==> config.mk <==
export PLATFORM = asap7
export DESIGN_NAME = dmem_arbiter
export DESIGN_NICKNAME = d
export VERILOG_FILES = /design/src/rtl/dmem_arbiter.sv
export SDC_FILE = /design/constraint.sdc
export NUM_CORES = 1
export LEC_CHECK = 0
export BUFFER_PORTS_ARGS = -buffer_cell BUFx2_ASAP7_75t_R
export CAP_MARGIN = 30
export CORE_ASPECT_RATIO = 0.6
export CORE_MARGIN = 0.75
export CORE_UTILIZATION = 34
export CORNER = TC
export CTS_CLUSTER_DIAMETER = 40
export DETAILED_ROUTE_END_ITERATION = 8
export GPL_ROUTABILITY_DRIVEN = 0
export PLACE_DENSITY = 0.95
export SYNTH_ARGS = -nofsm -noshare
export SYNTH_HDL_FRONTEND = slang
export SYNTH_SLANG_ARGS = --single-unit
==> constraint.sdc <==
# times in ps, capacitances in fF
create_clock -name clk -period 690 [get_ports clk]
set_input_delay 69 -clock clk [delete_from_list [all_inputs] [get_ports clk]]
set_output_delay 69 -clock clk [all_outputs]
set_load 2 [all_outputs]
==> src/rtl/dmem_arbiter.sv <==
// rtl/dmem_arbiter.sv - round-robin data-memory arbiter between CPU and debug ports
// Adds a debug lock mode with forced release, and routes read responses back to the issuer.
module dmem_arbiter #(
    parameter int ADDR_W       = 32,
    parameter int DATA_W       = 32,
    parameter int READ_LATENCY = 1,
    parameter int MAX_LOCK     = 64
) (
    input  logic                clk,
    input  logic                rst,
    input  logic                cpu_req,
    input  logic                cpu_we,
    input  logic [ADDR_W-1:0]   cpu_addr,
    input  logic [DATA_W-1:0]   cpu_wdata,
    input  logic [DATA_W/8-1:0] cpu_be,
    output logic                cpu_gnt,
    output logic                cpu_rvalid,
    input  logic                dbg_req,
    input  logic                dbg_we,
    input  logic [ADDR_W-1:0]   dbg_addr,
    input  logic [DATA_W-1:0]   dbg_wdata,
    input  logic [DATA_W/8-1:0] dbg_be,
    input  logic                dbg_lock,
    output logic                dbg_gnt,
    output logic                dbg_rvalid,
    output logic [DATA_W-1:0]   rdata,
    output logic                mem_en,
    output logic                mem_we,
    output logic [ADDR_W-1:0]   mem_addr,
    output logic [DATA_W-1:0]   mem_wdata,
    output logic [DATA_W/8-1:0] mem_be,
    input  logic [DATA_W-1:0]   mem_rdata,
    output logic                lock_active
);

    localparam int BE_W  = DATA_W / 8;
    localparam int CNT_W = $clog2(MAX_LOCK) + 1;
    // LOCKED leaves for FORCE on the edge where the counter would reach MAX_LOCK-1
    localparam logic [CNT_W-1:0] LOCK_LAST = CNT_W'((MAX_LOCK > 1) ? (MAX_LOCK - 2) : 0);

    typedef enum logic [1:0] {
        ST_ARB    = 2'd0,
        ST_LOCKED = 2'd1,
        ST_FORCE  = 2'd2
    } state_e;

    state_e                  state_q;
    logic                    last_dbg_q;
    logic [CNT_W-1:0]        cnt_q;
    logic [READ_LATENCY-1:0] cpu_tag_q;
    logic [READ_LATENCY-1:0] dbg_tag_q;

    always_comb begin
        cpu_gnt = 1'b0;
        dbg_gnt = 1'b0;
        if (!rst) begin
            case (state_q)
                ST_ARB: begin
                    if (cpu_req && dbg_req) begin
                        cpu_gnt = last_dbg_q;
                        dbg_gnt = !last_dbg_q;
                    end else begin
                        cpu_gnt = cpu_req;
                        dbg_gnt = dbg_req;
                    end
                end
                ST_LOCKED: dbg_gnt = dbg_req;
                ST_FORCE:  cpu_gnt = cpu_req;
                default: ;
            endcase
        end
    end

    always_comb begin
        mem_en    = cpu_gnt | dbg_gnt;
        mem_we    = 1'b0;
        mem_addr  = '0;
        mem_wdata = '0;
        mem_be    = '0;
        if (cpu_gnt) begin
            mem_we    = cpu_we;
            mem_addr  = cpu_addr;
            mem_wdata = cpu_wdata;
            mem_be    = cpu_be;
        end else if (dbg_gnt) begin
            mem_we    = dbg_we;
            mem_addr  = dbg_addr;
            mem_wdata = dbg_wdata;
            mem_be    = dbg_be;
        end
    end

    always_ff @(posedge clk) begin
        if (rst) begin
            state_q    <= ST_ARB;
            last_dbg_q <= 1'b1;
            cnt_q      <= '0;
        end else begin
            case (state_q)
                ST_ARB: begin
                    if (cpu_gnt) begin
                        last_dbg_q <= 1'b0;
                    end else if (dbg_gnt) begin
                        last_dbg_q <= 1'b1;
                    end
                    if (dbg_gnt && dbg_lock) begin
                        state_q <= ST_LOCKED;
                        cnt_q   <= '0;
                    end
                end
                ST_LOCKED: begin
                    cnt_q <= cnt_q + 1'b1;
                    if (cnt_q >= LOCK_LAST) begin
                        state_q <= ST_FORCE;
                    end else if (!dbg_lock) begin
                        state_q    <= ST_ARB;
                        last_dbg_q <= 1'b1;
                    end
                end
                ST_FORCE: begin
                    if (cpu_gnt) begin
                        last_dbg_q <= 1'b0;
                    end
                    state_q <= ST_ARB;
                end
                default: state_q <= ST_ARB;
            endcase
        end
    end

    // One-hot owner tags travel alongside the memory's fixed read latency
    always_ff @(posedge clk) begin
        if (rst) begin
            cpu_tag_q <= '0;
            dbg_tag_q <= '0;
        end else begin
            for (int i = READ_LATENCY - 1; i > 0; i--) begin
                cpu_tag_q[i] <= cpu_tag_q[i-1];
                dbg_tag_q[i] <= dbg_tag_q[i-1];
            end
            cpu_tag_q[0] <= cpu_gnt && !cpu_we;
            dbg_tag_q[0] <= dbg_gnt && !dbg_we;
        end
    end

    always_comb begin
        cpu_rvalid  = !rst && cpu_tag_q[READ_LATENCY-1];
        dbg_rvalid  = !rst && dbg_tag_q[READ_LATENCY-1];
        rdata       = (cpu_rvalid || dbg_rvalid) ? mem_rdata : '0;
        lock_active = !rst && (state_q == ST_LOCKED);
    end

    logic unused_ok;
    assign unused_ok = &{1'b0, BE_W[0]};

endmodule
# After elaboration in Yosys (flattened, before gate mapping)
# Cells that the tools add are included.
[word_totals] ff_bits=12 latchBits=0 ramBits=0 romBits=0 out_inout_bits=107 wordCells=61 n_memories=0
[classes] n_addsub=1 n_mul=0 div=0 n_lt_le_gt_ge=1 eq_ne=8 n_shift=0 muxes=27 n_bitwise=1 n_reduce_logical=18
[op_table] operator="2-to-1 mux 32 bit" count=5
[op_table] operator="one-hot mux 7 bit (2 select lines)" count=1
[op_table] operator="2-to-1 mux 1 bit" count=11
[op_table] operator="2-to-1 mux 4 bit" count=2
[op_table] operator="inequality test 2 bit, second input constant" count=4
[op_table] operator="adder 7 x 1 -> 7 bit, second input constant" count=1
[op_table] operator=">= comparator 7 x 6 -> 1 bit, second input constant" count=1
[op_table] operator="logical AND 1 bit" count=7
[op_table] operator="2-to-1 mux 7 bit" count=1
[op_table] operator="2-to-1 mux 2 bit" count=3
[op_table] operator="inequality test 3 bit, second input constant" count=2
[op_table] operator="AND reduction 5 bit" count=1
[op_table] operator="zero test 1 bit" count=4
[op_table] operator="one-hot mux 1 bit (2 select lines)" count=2
[op_table] operator="one-hot mux 2 bit (2 select lines)" count=1
[op_table] operator="AND reduction 2 bit" count=2
[op_table] operator="one-hot mux 1 bit (3 select lines)" count=1
[op_table] operator="nonzero test 3 bit" count=1
[op_table] operator="equality test 2 x 1 -> 1 bit, second input constant" count=1
[op_table] operator="equality test 2 bit, second input constant" count=1
[op_table] operator="zero test 2 bit" count=1
[op_table] operator="nonzero test 2 bit" count=1
[op_table] operator="logical OR 1 bit" count=1
[op_table] operator="bitwise OR 1 bit" count=1

# Depth between registers and ports, before layout
# Gate-level depths: netlist of the first run.
[logic_depth] depth_word=7 mapped_depth=6 ltp_nobuf=4

# Worst setup path before layout of the first run
# Ideal clock, no wire load.
[synth_timing] path_type="reg2out" startpoint="reg state_q[1]" endpoint="out mem_addr[0]" arrival_time_ps=215.0 required_ps=621.0 slack_ps=406.0 stages_incl_launch_ff=6 cell_sequence="DFFHQNx1 -> AND2x4 -> OA211x2 -> BUFx6f -> BUFx2 -> AO22x1"
[synth_between] elab_chain_len=5
[synth_rtl] element="start, declared" line_no="47" rtl="state_e state_q;"
[synth_rtl] element="start signal, assigned" line_no="95" rtl="state_q <= ST_ARB;"
[synth_rtl] element="start signal, assigned" line_no="107" rtl="state_q <= ST_LOCKED;"
[synth_rtl] element="start signal, assigned" line_no="114" rtl="state_q <= ST_FORCE;"
[synth_rtl] element="equality test 2 x 1 -> 1 bit or zero test 2 bit (tied branches)" line_no="57" rtl="case (state_q)"
[synth_rtl] element="one-hot mux 1 bit (2 select lines)" line_no="57"
[synth_rtl] element="2-to-1 mux 1 bit" line_no="56" rtl="if (!rst) begin"
[synth_rtl] element="2-to-1 mux 32 bit" line_no="85" rtl="end else if (dbg_gnt) begin"
[synth_rtl] element="2-to-1 mux 32 bit *" line_no="80" rtl="if (cpu_gnt) begin"
[synth_rtl] element="end, declared" line_no="29" rtl="output logic [ADDR_W-1:0] mem_addr,"
# Every way passes the cells marked *; elsewhere a longest branch is shown, timed or not.

# Worst setup path after layout of the first run
[layout_timing] startpoint="reg state_q[1]" endpoint="out mem_addr[26]"
# The elaborated chain is that of the path after synthesis.

==> results of run 1 <==
==> worst paths after layout <==
path,endpoint
hold / removal,state_q[0]$_SDFFE_PP0P_
setup / recovery,mem_addr[26]
setup reg to reg,cnt_q[5]$_SDFFE_PP0P_
hold reg to reg,last_dbg_q$_SDFFE_PP1P_
==> kinds of logic (layout without fill, tap and decap cells) <==
| family | Yosys count | after routing | share of synthesized area |
|---|---|---|---|
| AOI/OAI and AO/OA | 90 | 90 | 0.5013 |
| DFF | 12 | 12 | 0.1513 |
| and+or+nand+nor | 66 | 66 | 0.2585 |
| buffers and inverters | 28 | 293 | 0.08890 |
==> worst reg2reg max path: stages (launching register included) <==
cell      delay, ps
DFFHQNx1         75
AND2x4           35
OA211x2          87
AOI21x1          62
AO221x2          50
==> cell usage in the layout, fill, tap and decap left out, types with 3 or more instances in the layout <==
master / synthesis / final
OA211x2: 5 / 5
BUFx4: 0 / 3
DFFHQNx1: 12 / 12
OAI21x1: 4 / 4
AND3x1: 5 / 5
AOI21x1: 3 / 3
AO22x2: 8 / 8
BUFx2: 16 / 281
NAND2x1: 5 / 5
OR3x1: 3 / 3
AND2x2: 39 / 39
AO22x1: 61 / 61
NOR2x1: 7 / 7
AO21x1: 3 / 3
INVx1: 6 / 6
==> power groups by stage <==
stage / Sequential (mW) / Clock (mW) / Combinational (mW)
after global placement: 0.0223 / 0 / 0.0514
final: 0.0217 / 0.0143 / 0.0523
after global routing: 0.0217 / 0.0152 / 0.0546
after floorplan: 0.0222 / 0 / 0.0241
after detailed placement: 0.0224 / 0 / 0.0520
after CTS: 0.0217 / 0.0144 / 0.0521
==> routing by layer <==
layer / track usage / up-vias / part of all wire
M3: 0.2334 / 398 / 0.39
M1: - / 1280 / -
M6: 0 / 0 / 0
M5: 0.06766 / 2 / 0.14
M4: 0.07609 / 183 / 0.17
M7: 0 / - / 0
M2: 0.2495 / 1583 / 0.30
==> flip-flops by register name, indices dropped and copies added (netlist names) <==
name / flops
cnt_q: 7
cpu_tag_q: 1
dbg_tag_q: 1
last_dbg_q: 1
state_q: 2
==> final cells by class <==
class | count | area [um^2] | share of cell area
Timing Repair Buffer | 283 | 20.72 | 0.4734
Multi-Input combinational cell | 156 | 17.57 | 0.4014
Sequential cell | 12 | 3.499 | 0.07995
Tap cell | 46 | 1.341 | 0.03065
Inverter | 7 | 0.3353 | 0.007662
Clock buffer | 3 | 0.3062 | 0.006995
==> impl_metrics.toml, run 1 <==
[drt]
drc = 0
wl_m3_um = 433
drtAntennaViolNets = 0
vias = 3446
drt_iter0_drc = 52
wl_m2_um = 334
viasPerCell = 6.797
wl_per_cell_um = 2.181
firstDrtPassIters = 4
wl_m4_um = 187
drt_wl_total_mm = 1.106

[clock_tree]
cts_tree = "built"
numCtsBuffers = 3
cts-root-buf = "BUFx4"
h-tree-depth = 1
clk_latency_ps = 48
cts_resized = 0
clockBufferDepth = 2
cts_sinks = 12
ctsHoldBuffers = 0
post_cts.repair.setup_buffers = 0
cts.clk_slew.worst_paths_ps = 16

[global_routing]
grt_max_degree = 74
first_global_vias = 3264
grt_pass1_wl_mm = 1.564
grt_usage = 0.1273
overflow = 0

[place]
place_hpwl_um = 960.3
post-place-ws_ps = 268.7
place_area_um2 = 43.32
port_buffers = 281
dp.cells = 503

[setup_path]
timing.critical_path.buf_inv = 1
setup.worst_path.start_class = "flip-flop"
crit_type = "reg2out"
crit_start = "state_q[1]$_SDFFE_PP0P_"
slowest_delay_ps = 87
path_cells = "AND2x4, OA211x2, AO22x1, BUFx2"
arrival_ps = 366
r2r_setup_slack_ps = 371
end_kind = "primary output"
ff2ff_path_depth = 4
cp_max_fo = 73
cp_top_family = "compound AO/OA/AOI/OAI gates"
critPathSlowestCell = "OA211x2"
cp.required_ps = 621
worstReg2RegStart = "state_q[1]$_SDFFE_PP0P_"
worst-path-stages = 4

[final_layout]
final_cell_area_um2 = 43.77
fin_util = 0.6625
n_antenna_cell = 0
drive_gt1_frac = 0.7484
area_growth_pct = 89.28
layout.cells.non_filler = 507
num-fill-cells = 325
nets = 638

[synthesis]
synth.distinct_cells = 26
synth_top_cell_area_share = 0.3462
ys_top_cells_by_count = "AO22x1, AND2x2, BUFx2, DFFHQNx1, AO22x2"
synth_largest_area_cell = "AO22x1"
syn_inst = 196
ys_seq_area_frac = 0.1513
ys_top_cells_by_area = "AO22x1, DFFHQNx1, AND2x2, AO22x2, BUFx2"
synth_area_um2 = 23.12
async_reset_ff_frac = 0
synth-seq-cells = 12
synth_most_common_cell = "AO22x1"
syn_area_per_cell_um2 = 0.1180
ys.warnings.count = 1
synth_nets = 371
ys.flop_type = "DFFHQNx1"

[min_path]
hp-class = "in2reg"
holdCritStartpoint = "dbg_lock"
hold_depth = 2

[sta]
period_share = 0.6305
fmax_ghz = 2.299
setup_viol = 0
worst_hold_slack_ps = 44.07
setup_ws_ps = 255.0
min_period_ps = 435.0
drv_slew = 0
tightest_slew_ps = 226.6
finalSetupTns_ps = 0
maxSlewHeadroom = 0.2920
final-hold-violation-count = 0
rsz0062_at_grt = "false"
clock_skew_ps = 1.564

[floorplanning]
die_x_um = 12.15
coreArea_um2 = 66.06
die_h_um = 7.888
start_util = 0.3500
num_io_pins = 282
rows = 23
die_area_um2 = 95.81

[power]
clock_power_share = 0.162
internal_power_uw = 59.16
combPwrFrac = 0.592
switching_share = 0.3301
seqPwrFrac = 0.246
power.density_mw_per_mm2 = 2019
peakVddDrop_mv = 0.9863
p_leak_nw = 41.81
p_sw_uw = 29.17
power.total_uw = 88.37

[flow_run]
maxCapViolations = 0

[run_status]
status = "finished, final reports clean"
Note: power is estimated with default switching activity, not from simulation.
==> run 2, diff against run 1 <==
--- a/config.mk
+++ b/config.mk
@@ -5,16 +5,17 @@
 export SDC_FILE = /design/constraint.sdc
 export NUM_CORES = 1
 export LEC_CHECK = 0
+export ABC_AREA = 1
 export BUFFER_PORTS_ARGS = -buffer_cell BUFx2_ASAP7_75t_R
 export CAP_MARGIN = 30
 export CORE_ASPECT_RATIO = 0.6
 export CORE_MARGIN = 0.75
-export CORE_UTILIZATION = 34
+export CORE_UTILIZATION = 32
 export CORNER = TC
 export CTS_CLUSTER_DIAMETER = 40
 export DETAILED_ROUTE_END_ITERATION = 8
 export GPL_ROUTABILITY_DRIVEN = 0
-export PLACE_DENSITY = 0.95
+export PLACE_DENSITY = 0.92
 export SYNTH_ARGS = -nofsm -noshare
 export SYNTH_HDL_FRONTEND = slang
 export SYNTH_SLANG_ARGS = --single-unit
==> constraint.sdc (replaced) <==
# times in ps, capacitances in fF
create_clock -name clk -period 440 [get_ports clk]
set_input_delay 44 -clock clk [delete_from_list [all_inputs] [get_ports clk]]
set_output_delay 44 -clock clk [all_outputs]
set_load 2 [all_outputs]
==> impl_metrics.toml, run 2 <==
[run_status]
status = "finished, final reports clean"

[sta]
period_share = 0.8951
drv_slew = 0
rsz0062_at_grt = "false"
final-hold-violation-count = 0
finalSetupTns_ps = 0
min_period_ps = 393.9
setup_viol = 0
tightest_slew_ps = 241.0
clock_skew_ps = 1.976
maxSlewHeadroom = 0.2470
fmax_ghz = 2.539

[clock_tree]
post_cts.repair.setup_buffers = 0
h-tree-depth = 1
clk_latency_ps = 49
cts_tree = "built"
cts_sinks = 12
cts-root-buf = "BUFx4"
numCtsBuffers = 3
cts_resized = 0
clockBufferDepth = 2
ctsHoldBuffers = 0
cts.clk_slew.worst_paths_ps = 17

[synthesis]
synth-seq-cells = 12
yosys.area_share.simple = 0.2861
synth_comb_area_leader = "compound AO/OA/AOI/OAI gates"
ys_seq_area_frac = 0.1473
syn_area_per_cell_um2 = 0.1085
ys.warnings.count = 1
synth.distinct_cells = 20
synth_nets = 394
async_reset_ff_frac = 0
synth_area_um2 = 23.75
synth_compound_area_frac = 0.4518
ys_top_cells_by_count = "AO32x1, AND2x2, BUFx2, NAND2x1, INVx1"
synth_largest_area_cell = "AO32x1"
synth_top_cell_area_share = 0.3389
ys_top_cells_by_area = "AO32x1, DFFHQNx1, AND2x2, NAND2x1, BUFx2"
synth_most_common_cell = "AO32x1"
syn_inst = 219
synthAdderAreaFrac = 0
ys.flop_type = "DFFHQNx1"
synth_xor_area_frac = 0

[min_path]
hp-class = "in2reg"

[setup_path]
cp_top_family = "simple AND/OR/NAND/NOR gates"
setup.worst_path.start_class = "flip-flop"
slowest_delay_ps = 74
cp.required_ps = 396
arrival_ps = 350
crit_type = "reg2out"
path_cells = "NAND2x2, NOR2x2, AO32x1, BUFx2"
timing.critical_path.buf_inv = 1
end_kind = "primary output"
cp_max_fo = 71
critPathSlowestCell = "DFFHQNx1"

[drt]
drtAntennaViolNets = 0
wl_per_cell_um = 2.148
drt_wl_total_mm = 1.132
drt_iter0_drc = 101
viasPerCell = 7.057
firstDrtPassIters = 4
drc = 0
vias = 3719

[power]
power.density_mw_per_mm2 = 3341
p_leak_nw = 42.61
peakVddDrop_mv = 1.338

[global_routing]
grt_max_degree = 72
grt_pass1_wl_mm = 1.666
grt_usage = 0.1226
overflow = 0
first_global_vias = 3496

[final_layout]
regArea_um2 = 3.499
num-fill-cells = 365
final_common_cell = "BUFx2"
drive_gt1_frac = 0.6910
area_growth_pct = 86.31
layout_common_cells = "BUFx2, AO32x1, AND2x2, NAND2x1, INVx1"
top_register = "cnt_q"
reg.largest.list = "cnt_q (7), state_q (2)"
multi_input_area_um2 = 17.53
layout.cells.non_filler = 527
largest_reg_flops = 7
nets = 655
n_antenna_cell = 0

[place]
dp.cells = 523
port_buffers = 281
place_hpwl_um = 948.2

[flow_run]
maxCapViolations = 0

[floorplanning]
coreArea_um2 = 71.73
die_h_um = 8.173
die_area_um2 = 103.2
num_io_pins = 282
start_util = 0.3311
die_x_um = 12.62
rows = 24
==> run 2: logic make-up (layout without fill, tap and decap cells) <==
kind of cell	count (synthesis)	in the layout
flops	12	12
compound gates	93	93
simple gates	72	72
buf+inv	42	302
==> run 2: layout make-up <==
| type | count | share of cell area |
|---|---|---|
| inverters | 16 | 0.01746 |
| flip-flops and latches | 12 | 0.07908 |
| clock buffers | 4 | 0.009555 |
| multi-input cells | 165 | 0.3960 |
| well taps | 48 | 0.03163 |
| repair buffers | 282 | 0.4662 |
==> run 2: final timing paths <==
kind / start / end / cells after the start / slack, ps
max: state_q[0]$_SDFFE_PP0P_ / mem_addr[24] / 4 / 46
min: dbg_we / dbg_tag_q$_SDFF_PP0_ / 2 / 6
max reg2reg: state_q[0]$_SDFFE_PP0P_ / last_dbg_q$_SDFFE_PP1P_ / 6 / 136
min reg2reg: cnt_q[1]$_SDFFE_PP0P_ / cnt_q[1]$_SDFFE_PP0P_ / 2 / 70
==> run 2: per-stage QoR <==
step	setup slack [ps]	power (mW)	cell area (um^2)	util	hold WS, ps
floorplan	182.0	0.07615	23.75	-	41.41
global placement	115.6	0.1194	43.68	0.6089	59.21
detailed placement	111.9	0.1207	43.83	0.6110	59.52
CTS	65.02	0.1476	44.25	0.6169	6.184
global route	43.36	0.1520	44.25	0.6169	6.079
finish	46.14	0.1478	44.25	0.6169	6.014
==> run 2: worst register-to-register path, stage by stage (launching register included) <==
cell and delay (ps):
DFFHQNx1 74, NAND2x2 33, NOR2x2 69, AND2x2 69, INVx1 19, NAND3x1 14
NAND2x1 15
==> run 2: power breakdown <==
part	switching (mW)	internal (mW)	leakage [nW]
Clock	0.0113	0.0164	0.495
Sequential	0.000694	0.0332	2.64
Combinational	0.0394	0.0469	39.5
Total	0.0514	0.0964	42.6
==> run 2: metal layers <==
metal,routed length [um],global-route usage,vias to the layer above
M7,0,0,-
M4,225,0.08368,159
M3,467,0.2179,475
M6,0,0,0
M1,-,-,1369
M5,107,0.06137,0
M2,332,0.2399,1716
==> run 3, diff against run 2 <==
--- a/config.mk
+++ b/config.mk
@@ -6,7 +6,7 @@
 export NUM_CORES = 1
 export LEC_CHECK = 0
 export ABC_AREA = 1
-export BUFFER_PORTS_ARGS = -buffer_cell BUFx2_ASAP7_75t_R
+export BUFFER_PORTS_ARGS = -buffer_cell BUFx3_ASAP7_75t_R
 export CAP_MARGIN = 30
 export CORE_ASPECT_RATIO = 0.6
 export CORE_MARGIN = 0.75
==> impl_metrics.toml, run 3 (synthesis gave the netlist of run 2 again) <==
[global_routing]
grt_max_degree = 72
first_global_vias = 3617
grt_usage = 0.1302
grt_pass1_wl_mm = 1.763
overflow = 0

[sta]
fmax_ghz = 2.613
drv_slew = 0
setup_viol = 0
tightest_slew_ps = 225.2
setup_ws_ps = 57.26
worst_hold_slack_ps = 5.583
period_share = 0.8699
clock_skew_ps = 2.099
maxSlewHeadroom = 0.2963
finalSetupTns_ps = 0
final-hold-violation-count = 0
rsz0062_at_grt = "false"
min_period_ps = 382.7

[clock_tree]
cts-root-buf = "BUFx4"
clockBufferDepth = 2
cts.clk_slew.worst_paths_ps = 17
h-tree-depth = 1
ctsHoldBuffers = 0
cts_resized = 0
numCtsBuffers = 3
clk_latency_ps = 48
cts_tree = "built"
post_cts.repair.setup_buffers = 0
cts_sinks = 12

[floorplanning]
die_area_um2 = 103.2
start_util = 0.3311
num_io_pins = 282
coreArea_um2 = 71.73
die_h_um = 8.173
die_x_um = 12.62
rows = 24

[setup_path]
cp_top_family = "simple AND/OR/NAND/NOR gates"
arrival_ps = 339
timing.critical_path.buf_inv = 1
r2r_setup_slack_ps = 114
cp_max_fo = 71
slowest_delay_ps = 74
critPathSlowestCell = "DFFHQNx1"
crit_type = "reg2out"
end_kind = "primary output"
path_cells = "NAND2x2, NOR2x2, AO32x1, BUFx3"
cp.required_ps = 396
setup.worst_path.start_class = "flip-flop"

[final_layout]
num-fill-cells = 361
reg.largest.list = "cnt_q (7), state_q (2)"
drive_gt1_frac = 0.6910
n_antenna_cell = 0
nets = 655
top_register = "cnt_q"
layout_common_cells = "BUFx3, AO32x1, AND2x2, NAND2x1, INVx1"
largest_reg_flops = 7
final_cell_area_um2 = 48.41
area_growth_pct = 103.8
final_common_cell = "BUFx3"

[drt]
drt_wl_total_mm = 1.175
firstDrtPassIters = 4
wl_per_cell_um = 2.230
drc = 0
drt_iter0_drc = 79
viasPerCell = 7.044
drtAntennaViolNets = 0
vias = 3712

[place]
place_area_um2 = 47.98
place_hpwl_um = 979.8
port_buffers = 281
post-place-ws_ps = 121.8

[flow_run]
maxCapViolations = 0

[power]
p_leak_nw = 54.25
power.total_uw = 163.4
power.density_mw_per_mm2 = 3375
peakVddDrop_mv = 1.251

[run_status]
status = "finished, final reports clean"

[min_path]
hp-class = "in2reg"
==> run 3: cell count changes in the layout (fill, tap and decap cells not counted) <==
cell / change
BUFx10: +1
BUFx6f: -1
BUFx2: -281
BUFx3: +281
==> run 3: worst paths after layout <==
check,endpoint,from,cells past startpoint
max,mem_wdata[17],state_q[0]$_SDFFE_PP0P_,4
min,dbg_tag_q$_SDFF_PP0_,dbg_we,2
max reg2reg,last_dbg_q$_SDFFE_PP1P_,state_q[0]$_SDFFE_PP0P_,6
min reg2reg,cnt_q[1]$_SDFFE_PP0P_,cnt_q[1]$_SDFFE_PP0P_,2
==> run 3: metrics by stage <==
stage | instances | util
final | 527 | 0.6748
after global routing | 527 | 0.6748
after detailed placement | 523 | 0.6689
after global placement | 522 | 0.6661
after CTS | 527 | 0.6748
after floorplan | 219 | -
==> run 3: power breakdown <==
group          internal (mW)  switching, mW
Clock                 0.0164         0.0108
Sequential            0.0332       0.000709
Combinational         0.0622         0.0400
Total                  0.112         0.0515
==> run 3: worst reg2reg max path, stage delays in order, from the launching register on <==
cell and delay, ps:
DFFHQNx1 74, NAND2x2 33, NOR2x2 74, AND2x2 83, INVx1 20, NAND3x1 15
NAND2x1 15
==> run 3: final cells by class <==
cell class,instances,area [um^2],area share
timing repair buffer,282,24.79,0.5120
multi-input combinational,165,17.53,0.3620
sequential,12,3.499,0.07229
tap,48,1.400,0.02892
inverter,16,0.7727,0.01596
clock buffer,4,0.4228,0.008735
==> run 3: layer usage <==
metal,global-route usage,wire (um),part of all wire
M7,0,0,0
M6,0.003797,3,0.0026
M5,0.05643,102,0.087
M4,0.1000,215,0.18
M3,0.2386,498,0.42
M2,0.2416,355,0.30
